--- config.mk ---
export PLATFORM = asap7
export DESIGN_NAME = out_uart_tx_flat
export DESIGN_NICKNAME = d
export VERILOG_FILES = /design/src/rtl/out_uart_tx_if.sv /design/src/rtl/out_uart_tx.sv /design/src/flat_wrapper.sv
export SDC_FILE = /design/constraint.sdc
export NUM_CORES = 1
export LEC_CHECK = 0
export BUFFER_PORTS_ARGS = -buffer_cell BUFx2_ASAP7_75t_R
export CORE_MARGIN = 1
export CORE_UTILIZATION = 50
export CORNER = TC
export CTS_CLUSTER_SIZE = 8
export DETAILED_ROUTE_END_ITERATION = 8
export PLACE_DENSITY = 0.68
export SYNTH_ARGS = -nofsm -noshare
export SYNTH_HDL_FRONTEND = slang
export SYNTH_SLANG_ARGS = --single-unit
--- constraint.sdc ---
# times in ps, capacitances in fF
create_clock -name clk -period 350 [get_ports clk]
set_input_delay 35 -clock clk [delete_from_list [all_inputs] [get_ports clk]]
set_output_delay 35 -clock clk [all_outputs]
set_load 2 [all_outputs]
--- src/rtl/out_uart_tx_if.sv ---
// Load-side and serial-side signals of the OUT-register UART. The master drives the load strobe
// and data; the slave (the UART) drives tx and status.
interface out_uart_tx_if #(
    parameter int DATA_WIDTH = 8,
    parameter int FIFO_DEPTH = 4
);
    logic                          out_load;
    logic [DATA_WIDTH-1:0]         out_val;
    logic                          tx;
    logic                          busy;
    logic                          overflow;
    logic [$clog2(FIFO_DEPTH):0]   fifo_count;

    modport master (output out_load, out_val, input tx, busy, overflow, fifo_count);
    modport slave  (input out_load, out_val, output tx, busy, overflow, fifo_count);
endinterface

--- src/rtl/out_uart_tx.sv ---
// OUT register serial stage: queues OUT loads in a small FIFO and sends each byte as an async
// UART frame (8N1). Defining OUT_UART_PARITY_EN adds an even-parity bit (8E1).
module out_uart_tx #(
    parameter int DATA_WIDTH   = 8,
    parameter int CLKS_PER_BIT = 16,
    parameter int FIFO_DEPTH   = 4
) (
    input  logic          clk,
    input  logic          reset,
    out_uart_tx_if.slave  bus
);
    localparam int PW = $clog2(FIFO_DEPTH);
    localparam int CW = $clog2(FIFO_DEPTH) + 1;
    localparam int BW = (CLKS_PER_BIT > 1) ? $clog2(CLKS_PER_BIT) : 1;
    localparam int IW = (DATA_WIDTH > 1) ? $clog2(DATA_WIDTH) : 1;
    localparam logic [CW-1:0] FULL      = CW'(FIFO_DEPTH);
    localparam logic [BW-1:0] BAUD_LAST = BW'(CLKS_PER_BIT - 1);
    localparam logic [IW-1:0] BIT_LAST  = IW'(DATA_WIDTH - 1);

    typedef enum logic [2:0] {
        S_IDLE,
        S_START,
        S_DATA,
`ifdef OUT_UART_PARITY_EN
        S_PARITY,
`endif
        S_STOP
    } state_t;

    state_t                state;
    logic [DATA_WIDTH-1:0] mem [FIFO_DEPTH];
    logic [PW-1:0]         rd_ptr, wr_ptr;
    logic [CW-1:0]         count;
    logic [DATA_WIDTH-1:0] shreg;
    logic [BW-1:0]         baud;
    logic [IW-1:0]         bit_idx;
    logic                  tx_q, ovf_q;
    logic                  pop, push, baud_done;

    // A pop in the same cycle frees a slot, so a push into a full FIFO is still accepted then.
    assign pop       = (state == S_IDLE) && (count != '0);
    assign push      = bus.out_load && ((count != FULL) || pop);
    assign baud_done = (baud == BAUD_LAST);

    always_ff @(posedge clk) begin
        if (push) mem[wr_ptr] <= bus.out_val;
    end

    always_ff @(posedge clk or negedge reset) begin
        if (!reset) begin
            state   <= S_IDLE;
            rd_ptr  <= '0;
            wr_ptr  <= '0;
            count   <= '0;
            shreg   <= '0;
            baud    <= '0;
            bit_idx <= '0;
            tx_q    <= 1'b1;
            ovf_q   <= 1'b0;
        end else begin
            if (push) wr_ptr <= wr_ptr + 1'b1;
            if (pop)  rd_ptr <= rd_ptr + 1'b1;
            if (push && !pop)      count <= count + 1'b1;
            else if (pop && !push) count <= count - 1'b1;
            if (bus.out_load && !push) ovf_q <= 1'b1;

            // Baud counter wraps on each bit boundary, which is also every state entry.
            baud <= baud_done ? '0 : baud + 1'b1;

            case (state)
                S_IDLE: begin
                    baud <= '0;
                    if (pop) begin
                        state <= S_START;
                        shreg <= mem[rd_ptr];
                        tx_q  <= 1'b0;
                    end
                end
                S_START: begin
                    if (baud_done) begin
                        state   <= S_DATA;
                        bit_idx <= '0;
                        tx_q    <= shreg[0];
                    end
                end
                S_DATA: begin
                    if (baud_done) begin
                        if (bit_idx == BIT_LAST) begin
`ifdef OUT_UART_PARITY_EN
                            state <= S_PARITY;
                            tx_q  <= ^shreg;
`else
                            state <= S_STOP;
                            tx_q  <= 1'b1;
`endif
                        end else begin
                            bit_idx <= bit_idx + 1'b1;
                            tx_q    <= shreg[bit_idx + 1'b1];
                        end
                    end
                end
`ifdef OUT_UART_PARITY_EN
                S_PARITY: begin
                    if (baud_done) begin
                        state <= S_STOP;
                        tx_q  <= 1'b1;
                    end
                end
`endif
                S_STOP: begin
                    if (baud_done) state <= S_IDLE;
                end
                default: state <= S_IDLE;
            endcase
        end
    end

    assign bus.tx         = tx_q;
    assign bus.overflow   = ovf_q;
    assign bus.fifo_count = count;
    assign bus.busy       = (state != S_IDLE) || (count != '0);
endmodule

--- src/flat_wrapper.sv ---
// flat-port wrapper written by rule: the top's interface ports become plain ports
module out_uart_tx_flat 
#(
    parameter int DATA_WIDTH   = 8,
    parameter int CLKS_PER_BIT = 16,
    parameter int FIFO_DEPTH   = 4
)
  (clk, reset, bus_out_load, bus_out_val, bus_tx, bus_busy, bus_overflow, bus_fifo_count);
  out_uart_tx_if #(.DATA_WIDTH(DATA_WIDTH), .FIFO_DEPTH(FIFO_DEPTH)) bus_i ();
  input  logic clk;
  input  logic reset;
  input wire logic [$bits(bus_i.out_load)-1:0] bus_out_load;
  input wire logic [$bits(bus_i.out_val)-1:0] bus_out_val;
  output wire logic [$bits(bus_i.tx)-1:0] bus_tx;
  output wire logic [$bits(bus_i.busy)-1:0] bus_busy;
  output wire logic [$bits(bus_i.overflow)-1:0] bus_overflow;
  output wire logic [$bits(bus_i.fifo_count)-1:0] bus_fifo_count;
  assign bus_i.out_load = bus_out_load;
  assign bus_i.out_val = bus_out_val;
  assign bus_tx = bus_i.tx;
  assign bus_busy = bus_i.busy;
  assign bus_overflow = bus_i.overflow;
  assign bus_fifo_count = bus_i.fifo_count;
  out_uart_tx #(.DATA_WIDTH(DATA_WIDTH), .CLKS_PER_BIT(CLKS_PER_BIT), .FIFO_DEPTH(FIFO_DEPTH)) u_core (.clk(clk), .reset(reset), .bus(bus_i));
endmodule
# After elaboration in Yosys (flattened, before gate mapping)
# Memories as Yosys holds them, arrays and structs flattened. A register that Yosys moved wholly into a read port is not among the register bits.
# Cells that the tools add are included.
classes:
  n_addsub: 6
  order_cmp: 1
  n_eq_ne: 12
  n_mux: 22
  reduce_logical: 20
ops:
  columns: ["cell", "n"]
  rows:
  - ["$mux 3", 9]
  - ["$pmux 3 s4", 1]
  - ["$ne 2x1->1 const B", 5]
  - ["$reduce_bool 3->1", 3]
  - ["$mux 4", 2]
  - ["$reduce_and 4->1", 2]
  - ["$mux 1", 7]
  - ["$add 3x1->3 const B", 2]
  - ["$eq 3x2->1 const B", 2]
  - ["$pmux 3 s2", 1]
  - ["$logic_and 1x1->1", 5]
  - ["$reduce_and 5->1", 1]
  - ["$add 2x1->2 const B", 2]
  - ["$add 4x1->4 const B", 1]
  - ["$eq 4x4->1 const B", 1]
  - ["$lt 3x4->1 const B", 1]
  - ["$reduce_bool 2->1", 2]
  - ["$bmux 1 s3", 1]
  - ["$eq 3x1->1 const B", 1]
  - ["$eq 3x3->1 const B", 1]
  - ["$logic_not 1->1", 3]
  - ["$logic_not 3->1", 1]
  - ["$ne 3x3->1 const B", 1]
  - ["$pmux 1 s3", 1]
  - ["other kinds (4)", 5]
word_totals:
  reg_bits: 19
  mem_bits_rw: 32
  input_bits: 11
  output_inout_bits: 6
  elab_cells: 70
  memories: 1
memory_table:
  columns: ["memory", "depth", "word_bits", "read_ports", "rd_clocked_by_memory_dff", "write_ports", "line", "source"]
  rows:
  - ["u_core.mem", 4, 8, 1, 1, 1, "out_uart_tx.sv:31", "logic [DATA_WIDTH-1:0] mem [FIFO_DEPTH];"]

# Depth between registers and ports, before layout
# Gate-level depths: netlist of the first run.
logic_depth:
  depth_word: 8
  depth_mapped: 7
  depth_no_buf: 7

# Worst setup path before layout of the first run
# OpenSTA, ideal clock, no wires.
synth_timing:
  path_type: "reg-to-reg"
  from: "register u_core.state[0]"
  to: "register u_core.count[2], in the netlist u_core.bus.fifo_count[2]"
  setup_time_ps: 18.9
  t_arrival_ps: 267.1
  required_time_ps: 331.1
  slack_ps: 63.9
  stages_incl_launch_ff: 8
  path_buffers: 0
  period_less_slack_ps: 286.1
  path_cell_list: "DFFASRHQNx1 > NAND2x2 > AO31x2 > NOR2x1 > FAx1 > NOR2x1 > AO21x1 > XNOR2x2"
synth_between:
  elab_chain_len: 7
  word_cells_on_any_way: 10
  classes_between: "mux (1); reduce/logical (9)"
synth_rtl:
  columns: ["element", "line", "source"]
  rows:
  - ["start: declaration", "out_uart_tx.sv:30", "state_t state;"]
  - ["start signal: assignment", "out_uart_tx.sv:51", "state <= S_IDLE;"]
  - ["start signal: assignment", "out_uart_tx.sv:74", "state <= S_START;"]
  - ["start signal: assignment", "out_uart_tx.sv:81", "state <= S_DATA;"]
  - ["$logic_not 3->1 *", "out_uart_tx.sv:41", "assign pop = (state == S_IDLE) && (count != '0);"]
  - ["$logic_and 1x1->1 *", "out_uart_tx.sv:41", null]
  - ["$logic_or 1x1->1", "out_uart_tx.sv:42", "assign push = bus.out_load && ((count != FULL) || pop);"]
  - ["$logic_and 1x1->1", "out_uart_tx.sv:42", null]
  - ["$logic_not 1->1", "out_uart_tx.sv:64", "else if (pop && !push) count <= count - 1'b1;"]
  - ["$logic_and 1x1->1", "out_uart_tx.sv:64", null]
  - ["$reduce_bool 2->1 (no line)", null, null]
  - ["end signal: assignment", "out_uart_tx.sv:63", "if (push && !pop) count <= count + 1'b1;"]
  - ["end signal: assignment", "out_uart_tx.sv:64", null]
  - ["end: declaration", "out_uart_tx.sv:33", "logic [CW-1:0] count;"]
# Every way passes the cells marked *; elsewhere a longest branch is shown, timed or not.
# A chain may end at the register's enable or synchronous reset.

# Worst setup path in the final report of the first run
# Same ends and word-level chain as after synthesis.

==> impl_metrics.csv, run 1 <==
group,metric,value,unit
floorplan,dieArea,124,um2
synth,synth_common_cells,"DFFHQNx1, INVx1, NAND2x1, AO21x1, DFFASRHQNx1",
global_routing,grtUsageTotal,6.86,%
synth,yosys.area.top_type,"DFFASRHQNx1",
synth,synthCells,294,
worst_setup_path,setup.worst_path.end_class,"flip-flop",
route,wl_per_cell,1.52,um
synth,synth_flop_cell,"DFFHQNx1",
power,clkPwrFrac,16.5,%
floorplan,coreArea,80.8,um2
power,p_sw_share,33.7,%
global_routing,grt_pass1_wl,1090,um
final_layout,fin_nets,357,
place,placed_cells,389,
final_layout,n_antenna_cell,0,
final_layout,drive_gt1_share,34.0,%
job,max_cap_viol_count,0,
place,portBuffers,16,
worst_setup_path,worstPathRequired,400,ps
clock_network,cts_num_sinks,58,
timing,fin_skew,6.32,ps
timing,max_slew_margin,63.4,%
synth,synth_seq_cells,58,
route,drt_iter0_markers,58,
clock_network,cts_hold_buf,10,
worst_setup_path,crit_path_max_fanout,9,
power,leakagePower,34.2,nW
route,drt_wl_total,634,um
power,power.switching,344,uW
clock_network,worstSkewPairLatency,61,ps
synth,synthDistinctLibCells,35,
clock_network,clockBufferDepth,2,
synth,yosysMostFrequentCell,"DFFHQNx1",
min_path,hp-class,"in -> reg",
place,postPlaceCellArea,44.1,um2
worst_setup_path,critical_path_arrival,351,ps
clock_network,cts-htree-levels,3,
floorplan,fp.dieW,11.1,um
place,dp_hpwl,427,um
power,power,1.02,mW
final_layout,stdcell_area,46.8,um2
timing,rsz0062_at_grt,"false",
clock_network,path_clk_slew,33,ps
floorplan,initial_core_util,51.7,%
clock_network,root_buffer,"BUFx2",
run_status,status,"finished clean",
global_routing,grt_pass1_vias,2413,
min_path,hp-start,"bus_out_val[5]",
timing,min_period,301,ps
synth,syn_area_per_cell,0.142,um2
route,vias,2548,
synth,ys.warnings.count,1,
floorplan,rows,33,
global_routing,globalRouteOverflowTotal,0,
worst_setup_path,crit-reg2reg-launch,"u_core.state[0]$_DFFE_PN0P_",
clock_network,cts_tree,"built",
route,drc,0,
timing,worst_pin_slew,117,ps
worst_setup_path,critical_path_class,"reg -> reg",
clock_network,numCtsBuffers,9,
final_layout,fin_util,58.0,%
timing,drv_slew,0,
floorplan,die_h,11.1,um
clock_network,post_cts.repair.setup_buffers,0,
clock_network,cts_resized,0,
timing,setup-tns-final,0,ps
route,antenna_left,0,
power,power.internal,676,uW
final_layout,syn_to_final_growth,12.1,%
timing,finalCritPeriodShare,86.0,%
synth,ys_seq_area_share,45.9,%
synth,syn_area,41.8,um2
route,dr_wl_m3,300,um
worst_setup_path,crit_path_start,"u_core.state[0]$_DFFE_PN0P_",
power,max-vdd-ir-drop,0.00479,V
place,gp_congestion,0.529,
route,drt-m2-wl,266,um
final_layout,fill_cells,447,
power,combinationalPowerShare,40.6,%
timing,fmax,3320,MHz
synth,synthArstFlopShare,44.8,%
timing,setup_viol,0,
floorplan,ios,17,
global_routing,grt_max_degree,27,
synth,synth_top_area_share,23.6,%
power,power_frac_seq,42.9,%
final_layout,stdcell_count,416,
power,power_density,21800,nW/um2
route,viasPerCell,6.13,
route,wl_m4,46,um
route,firstDrtPassIters,3,
timing,hold_violations,0,
worst_setup_path,worstSetupStartpointType,"flip-flop",
synth,netlist_top_cells_area,"DFFASRHQNx1, DFFHQNx1, NAND2x1, AO21x1, NOR2x1",
state kept, by name (all words and copies together) (netlist names):
register	count
u_core.bus.overflow	1
u_core.baud	4
u_core.bus.fifo_count	3
u_core.state	2
u_core.bus.tx	1
u_core.bit_idx	3
u_core.rd_ptr	2
u_core.shreg	8
u_core.mem	32
u_core.wr_ptr	2
per-layer routing:
layer / track usage, % / part of all wire (%) / vias to the layer above
M2: 15.7 / 42 / 1384
M4: 2.06 / 7.3 / 21
M7: 0 / 0 / -
M6: 0 / 0 / 0
M1: - / - / 1049
M5: 2.78 / 3.3 / 0
M3: 13.1 / 47 / 94
cells in the final DEF (no fill, tap or decap), drive strengths merged, types with 8 or more instances in the layout:
| cell type | synthesis | layout |
|---|---|---|
| BUF | 18 | 47 |
| DFFASRHQN | 26 | 26 |
| TIEHI | 1 | 26 |
| OA21 | 18 | 18 |
| NAND2 | 29 | 29 |
| OA211 | 17 | 17 |
| AND2 | 16 | 16 |
| AO21 | 29 | 29 |
| INV | 32 | 34 |
| NOR2 | 23 | 23 |
| DFFHQN | 32 | 32 |
| AOI21 | 8 | 8 |
power by group through the flow:
stage,Sequential [mW],Clock [mW],Combinational (mW)
floorplan,0.431,0,0.407
global placement,0.446,0,0.408
detailed placement,0.447,0,0.412
CTS,0.439,0.171,0.416
global route,0.446,0.177,0.438
finish,0.438,0.168,0.414
through the flow:
| step | setup WS (ps) | hold slack (ps) |
|---|---|---|
| after global routing | 38.3 | 6.44 |
| after detailed placement | 51.6 | 55.7 |
| after floorplan | 63.9 | 8.33 |
| after CTS | 48.9 | 0.0401 |
| after global placement | 56.0 | 54.9 |
| final | 49.1 | 10.7 |
worst max-delay path, stage by stage, from the launching register on:
cell,delay (ps)
DFFASRHQNx1,87
NAND2x2,37
AO31x2,39
NOR2x1,20
FAx1,31
NOR2x1,20
AO21x1,25
XNOR2x2,28
layout make-up:
class / count / area (um2) / share of cell area [%]
Tap cell: 66 / 1.92 / 4.11
Clock buffer: 14 / 1.78 / 3.80
Sequential cell: 58 / 19.2 / 41.0
Timing Repair Buffer: 33 / 2.49 / 5.32
Inverter: 32 / 1.41 / 3.02
Clock inverter: 2 / 0.146 / 0.311
Tie cell: 26 / 1.14 / 2.43
Multi-Input combinational cell: 185 / 18.8 / 40.1
final timing paths:
| check | to | slack (ps) | depth (start not counted) |
|---|---|---|---|
| hold reg to reg | u_core.bus.overflow$_DFFE_PN0P_ | 55 | 1 |
| hold / removal | u_core.mem[1][5]$_DFFE_PP_ | 11 | 3 |
| max in group asynchronous | u_core.bus.tx$_DFFE_PN1P_ | 267 | 3 |
| min in group asynchronous | u_core.bus.overflow$_DFFE_PN0P_ | 17 | 3 |
| setup reg to reg | u_core.bus.fifo_count[2]$_DFFE_PN0P_ | 49 | 7 |
| setup / recovery | u_core.bus.fifo_count[2]$_DFFE_PN0P_ | 49 | 7 |
kinds of logic after synthesis:
group	Yosys count	share of synthesized area [%]
other cells	1	0.105
simple gates	93	20.3
buf+inv	50	9.10
fa+ha+maj	1	0.488
xor+xnor	7	2.69
compound gates	84	21.4
flops	58	45.9
No activity file was read; power rests on OpenSTA's default activity.
==> run 2: changes to the inputs <==
--- a/config.mk
+++ b/config.mk
@@ -5,7 +5,7 @@
 export SDC_FILE = /design/constraint.sdc
 export NUM_CORES = 1
 export LEC_CHECK = 0
-export BUFFER_PORTS_ARGS = -buffer_cell BUFx2_ASAP7_75t_R
+export BUFFER_PORTS_ARGS = -buffer_cell BUFx4_ASAP7_75t_R
 export CORE_MARGIN = 1
 export CORE_UTILIZATION = 50
 export CORNER = TC
==> run 2 against run 1 <==
Compared with the run above:
- global-route usage down 0.058 points
- die area unchanged
- critical path type unchanged
- critical endpoint unchanged
- design area grew 0.53%
- routed wire length down 1.6%
==> impl_metrics.csv, run 2 (same netlist as run 1, synthesis figures left out) <==
group,metric,value,unit
final_layout,drive_gt1_share,34.4,%
worst_setup_path,cpMaxStageDelayCell,"DFFASRHQNx1",
clock_network,cts_tree,"built",
timing,drv_slew,0,
worst_setup_path,crit_chain,"NAND2x2 > AO31x2 > NOR2x1 > FAx1 > NOR2x1 > AO21x1 > XNOR2x2",
route,wl_per_cell,1.49,um
route,drt_wl_total,624,um
worst_setup_path,crit-reg2reg-launch,"u_core.state[0]$_DFFE_PN0P_",
final_layout,fin_util,58.3,%
power,leakagePower,34.6,nW
power,power_density,21200,nW/um2
timing,min_period,310,ps
timing,fmax,3230,MHz
min_path,hp-class,"in -> async",
timing,rsz0062_at_grt,"false",
clock_network,clockBufferDepth,2,
worst_setup_path,r2r_slack,40,ps
final_layout,fin_nets,359,
final_layout,largest_register,"u_core.mem",
route,drt_iter0_markers,61,
global_routing,grt_max_degree,26,
global_routing,globalRouteOverflowTotal,0,
global_routing,grt_pass1_vias,2416,
power,max-vdd-ir-drop,0.00427,V
clock_network,cts_resized,0,
worst_setup_path,worstRegToRegCells,7,
place,gp_congestion,0.535,
worst_setup_path,crit_path_max_fanout,9,
route,vias,2585,
global_routing,grtUsageTotal,6.81,%
run_status,status,"finished clean",
place,portBuffers,16,
global_routing,busiest_layer,"M2",
job,max_cap_viol_count,0,
worst_setup_path,worstSetupStartpointType,"flip-flop",
worst_setup_path,worstPathRequired,395,ps
worst_setup_path,r2r_end,"u_core.bus.fifo_count[2]$_DFFE_PN0P_",
worst_setup_path,critical_path_arrival,354,ps
floorplan,ios,17,
final_layout,largest_reg_flops,32,
worst_setup_path,cpMostUsedCell,"NOR2x1",
timing,fin_skew,6.08,ps
worst_setup_path,critical_path_class,"reg -> reg",
final_layout,syn_to_final_growth,12.7,%
floorplan,rows,33,
timing,hold_violations,0,
final_layout,final_common_cell,"DFFHQNx1",
worst_setup_path,slowest_delay,87,ps
floorplan,dieArea,124,um2
global_routing,grt_pass1_wl,1080,um
timing,worst_pin_slew,113,ps
global_routing,use_m4,2.58,%
place,dp_hpwl,422,um
clock_network,cts_num_sinks,58,
route,viasPerCell,6.18,
clock_network,cts-htree-levels,3,
worst_setup_path,cp_num_buf_inv,0,
final_layout,final_cell_mix,"DFFHQNx1, INVx1, NAND2x1",
clock_network,root_buffer,"BUFx2",
timing,max_slew_margin,64.7,%
final_layout,largestRegisters,"u_core.mem x32, u_core.shreg x8, u_core.baud x4",
floorplan,die_h,11.1,um
worst_setup_path,setup.worst_path.end_class,"flip-flop",
worst_setup_path,crit_family,"flip-flops",
timing,hold_ws,10.6,ps
clock_network,numCtsBuffers,9,
global_routing,grtUsagem3,12.8,%
global_routing,use_m2,15.6,%
final_layout,n_antenna_cell,0,
timing,setup-tns-final,0,ps
timing,finalCritPeriodShare,88.5,%
floorplan,coreArea,80.8,um2
route,drc,0,
clock_network,post_cts.repair.setup_buffers,0,
clock_network,path_clk_slew,31,ps
route,antenna_left,0,
floorplan,initial_core_util,51.7,%
floorplan,fp.dieW,11.1,um
route,firstDrtPassIters,3,
timing,setup_viol,0,
clock_network,worstSkewPairLatency,62,ps
[run 2: cell types whose count changed in the layout (fill, tap and decap cells not counted)]
cell    change
BUFx2      -14
BUFx24      -1
BUFx4      +16
INVx3       +1
[run 2: worst register-to-register path: stages, from the launching register on]
cell and delay, ps:
DFFASRHQNx1 87, NAND2x2 37, AO31x2 40, NOR2x1 21, FAx1 34, NOR2x1 20, AO21x1 25, XNOR2x2 28
[run 2: per-layer routing]
| layer | vias to the layer above | routed length, um |
|---|---|---|
| M6 | 0 | 0 |
| M3 | 83 | 297 |
| M4 | 16 | 37 |
| M2 | 1433 | 272 |
| M5 | 0 | 17 |
| M1 | 1053 | - |
| M7 | - | 0 |
[run 2: through the flow]
stage | power, mW | area [um2] | std cells | setup slack (ps)
2_1_floorplan | 0.838 | 42.9 | 319 | 63.9
3_3_place_gp | 0.860 | 44.6 | 389 | 55.8
3_5_place_dp | 0.864 | 44.6 | 389 | 49.4
4_1_cts | 1.00 | 47.0 | 417 | 42.0
5_1_grt | 1.04 | 47.1 | 418 | 29.2
6_report | 0.999 | 47.1 | 418 | 40.2
[run 2: power by group]
group          leakage [nW]  total (mW)  switching [mW]  internal (mW)
sequential             12.0       0.437          0.0866          0.350
combinational          20.8       0.421           0.183          0.238
clock                  1.83       0.141          0.0737         0.0675
total                  34.6       0.999           0.344          0.655
[run 2: worst max path at each step]
stage / from / endpoint / slack, ps / depth (start not counted)
final: u_core.state[0]$_DFFE_PN0P_ / u_core.bus.fifo_count[2]$_DFFE_PN0P_ / 40 / 7
after global routing: u_core.state[0]$_DFFE_PN0P_ / u_core.bus.fifo_count[2]$_DFFE_PN0P_ / 29 / 7
after CTS: u_core.state[0]$_DFFE_PN0P_ / u_core.bus.fifo_count[2]$_DFFE_PN0P_ / 42 / 7
after detailed placement: u_core.state[0]$_DFFE_PN0P_ / u_core.bus.fifo_count[2]$_DFFE_PN0P_ / 49 / 7
after global placement: u_core.state[0]$_DFFE_PN0P_ / u_core.bus.fifo_count[2]$_DFFE_PN0P_ / 56 / 7
after floorplan: u_core.state[0]$_DFFE_PN0P_ / u_core.bus.fifo_count[2]$_DFFE_PN0P_ / 64 / 7
[run 2: layout make-up]
class / instances / area, um2
sequential: 58 / 19.2
multi-input combinational: 185 / 18.8
tie: 26 / 1.14
clock inverter: 3 / 0.219
inverter: 32 / 1.41
tap: 66 / 1.92
clock buffer: 13 / 1.34
fill: 447 / 33.7
timing repair buffer: 35 / 3.11
[run 2: what timing repair did]
action,4_1_cts,5_1_grt
hold buffers,12,1
setup endpoints to repair,0,0
endpoints found under the hold margin,47,4
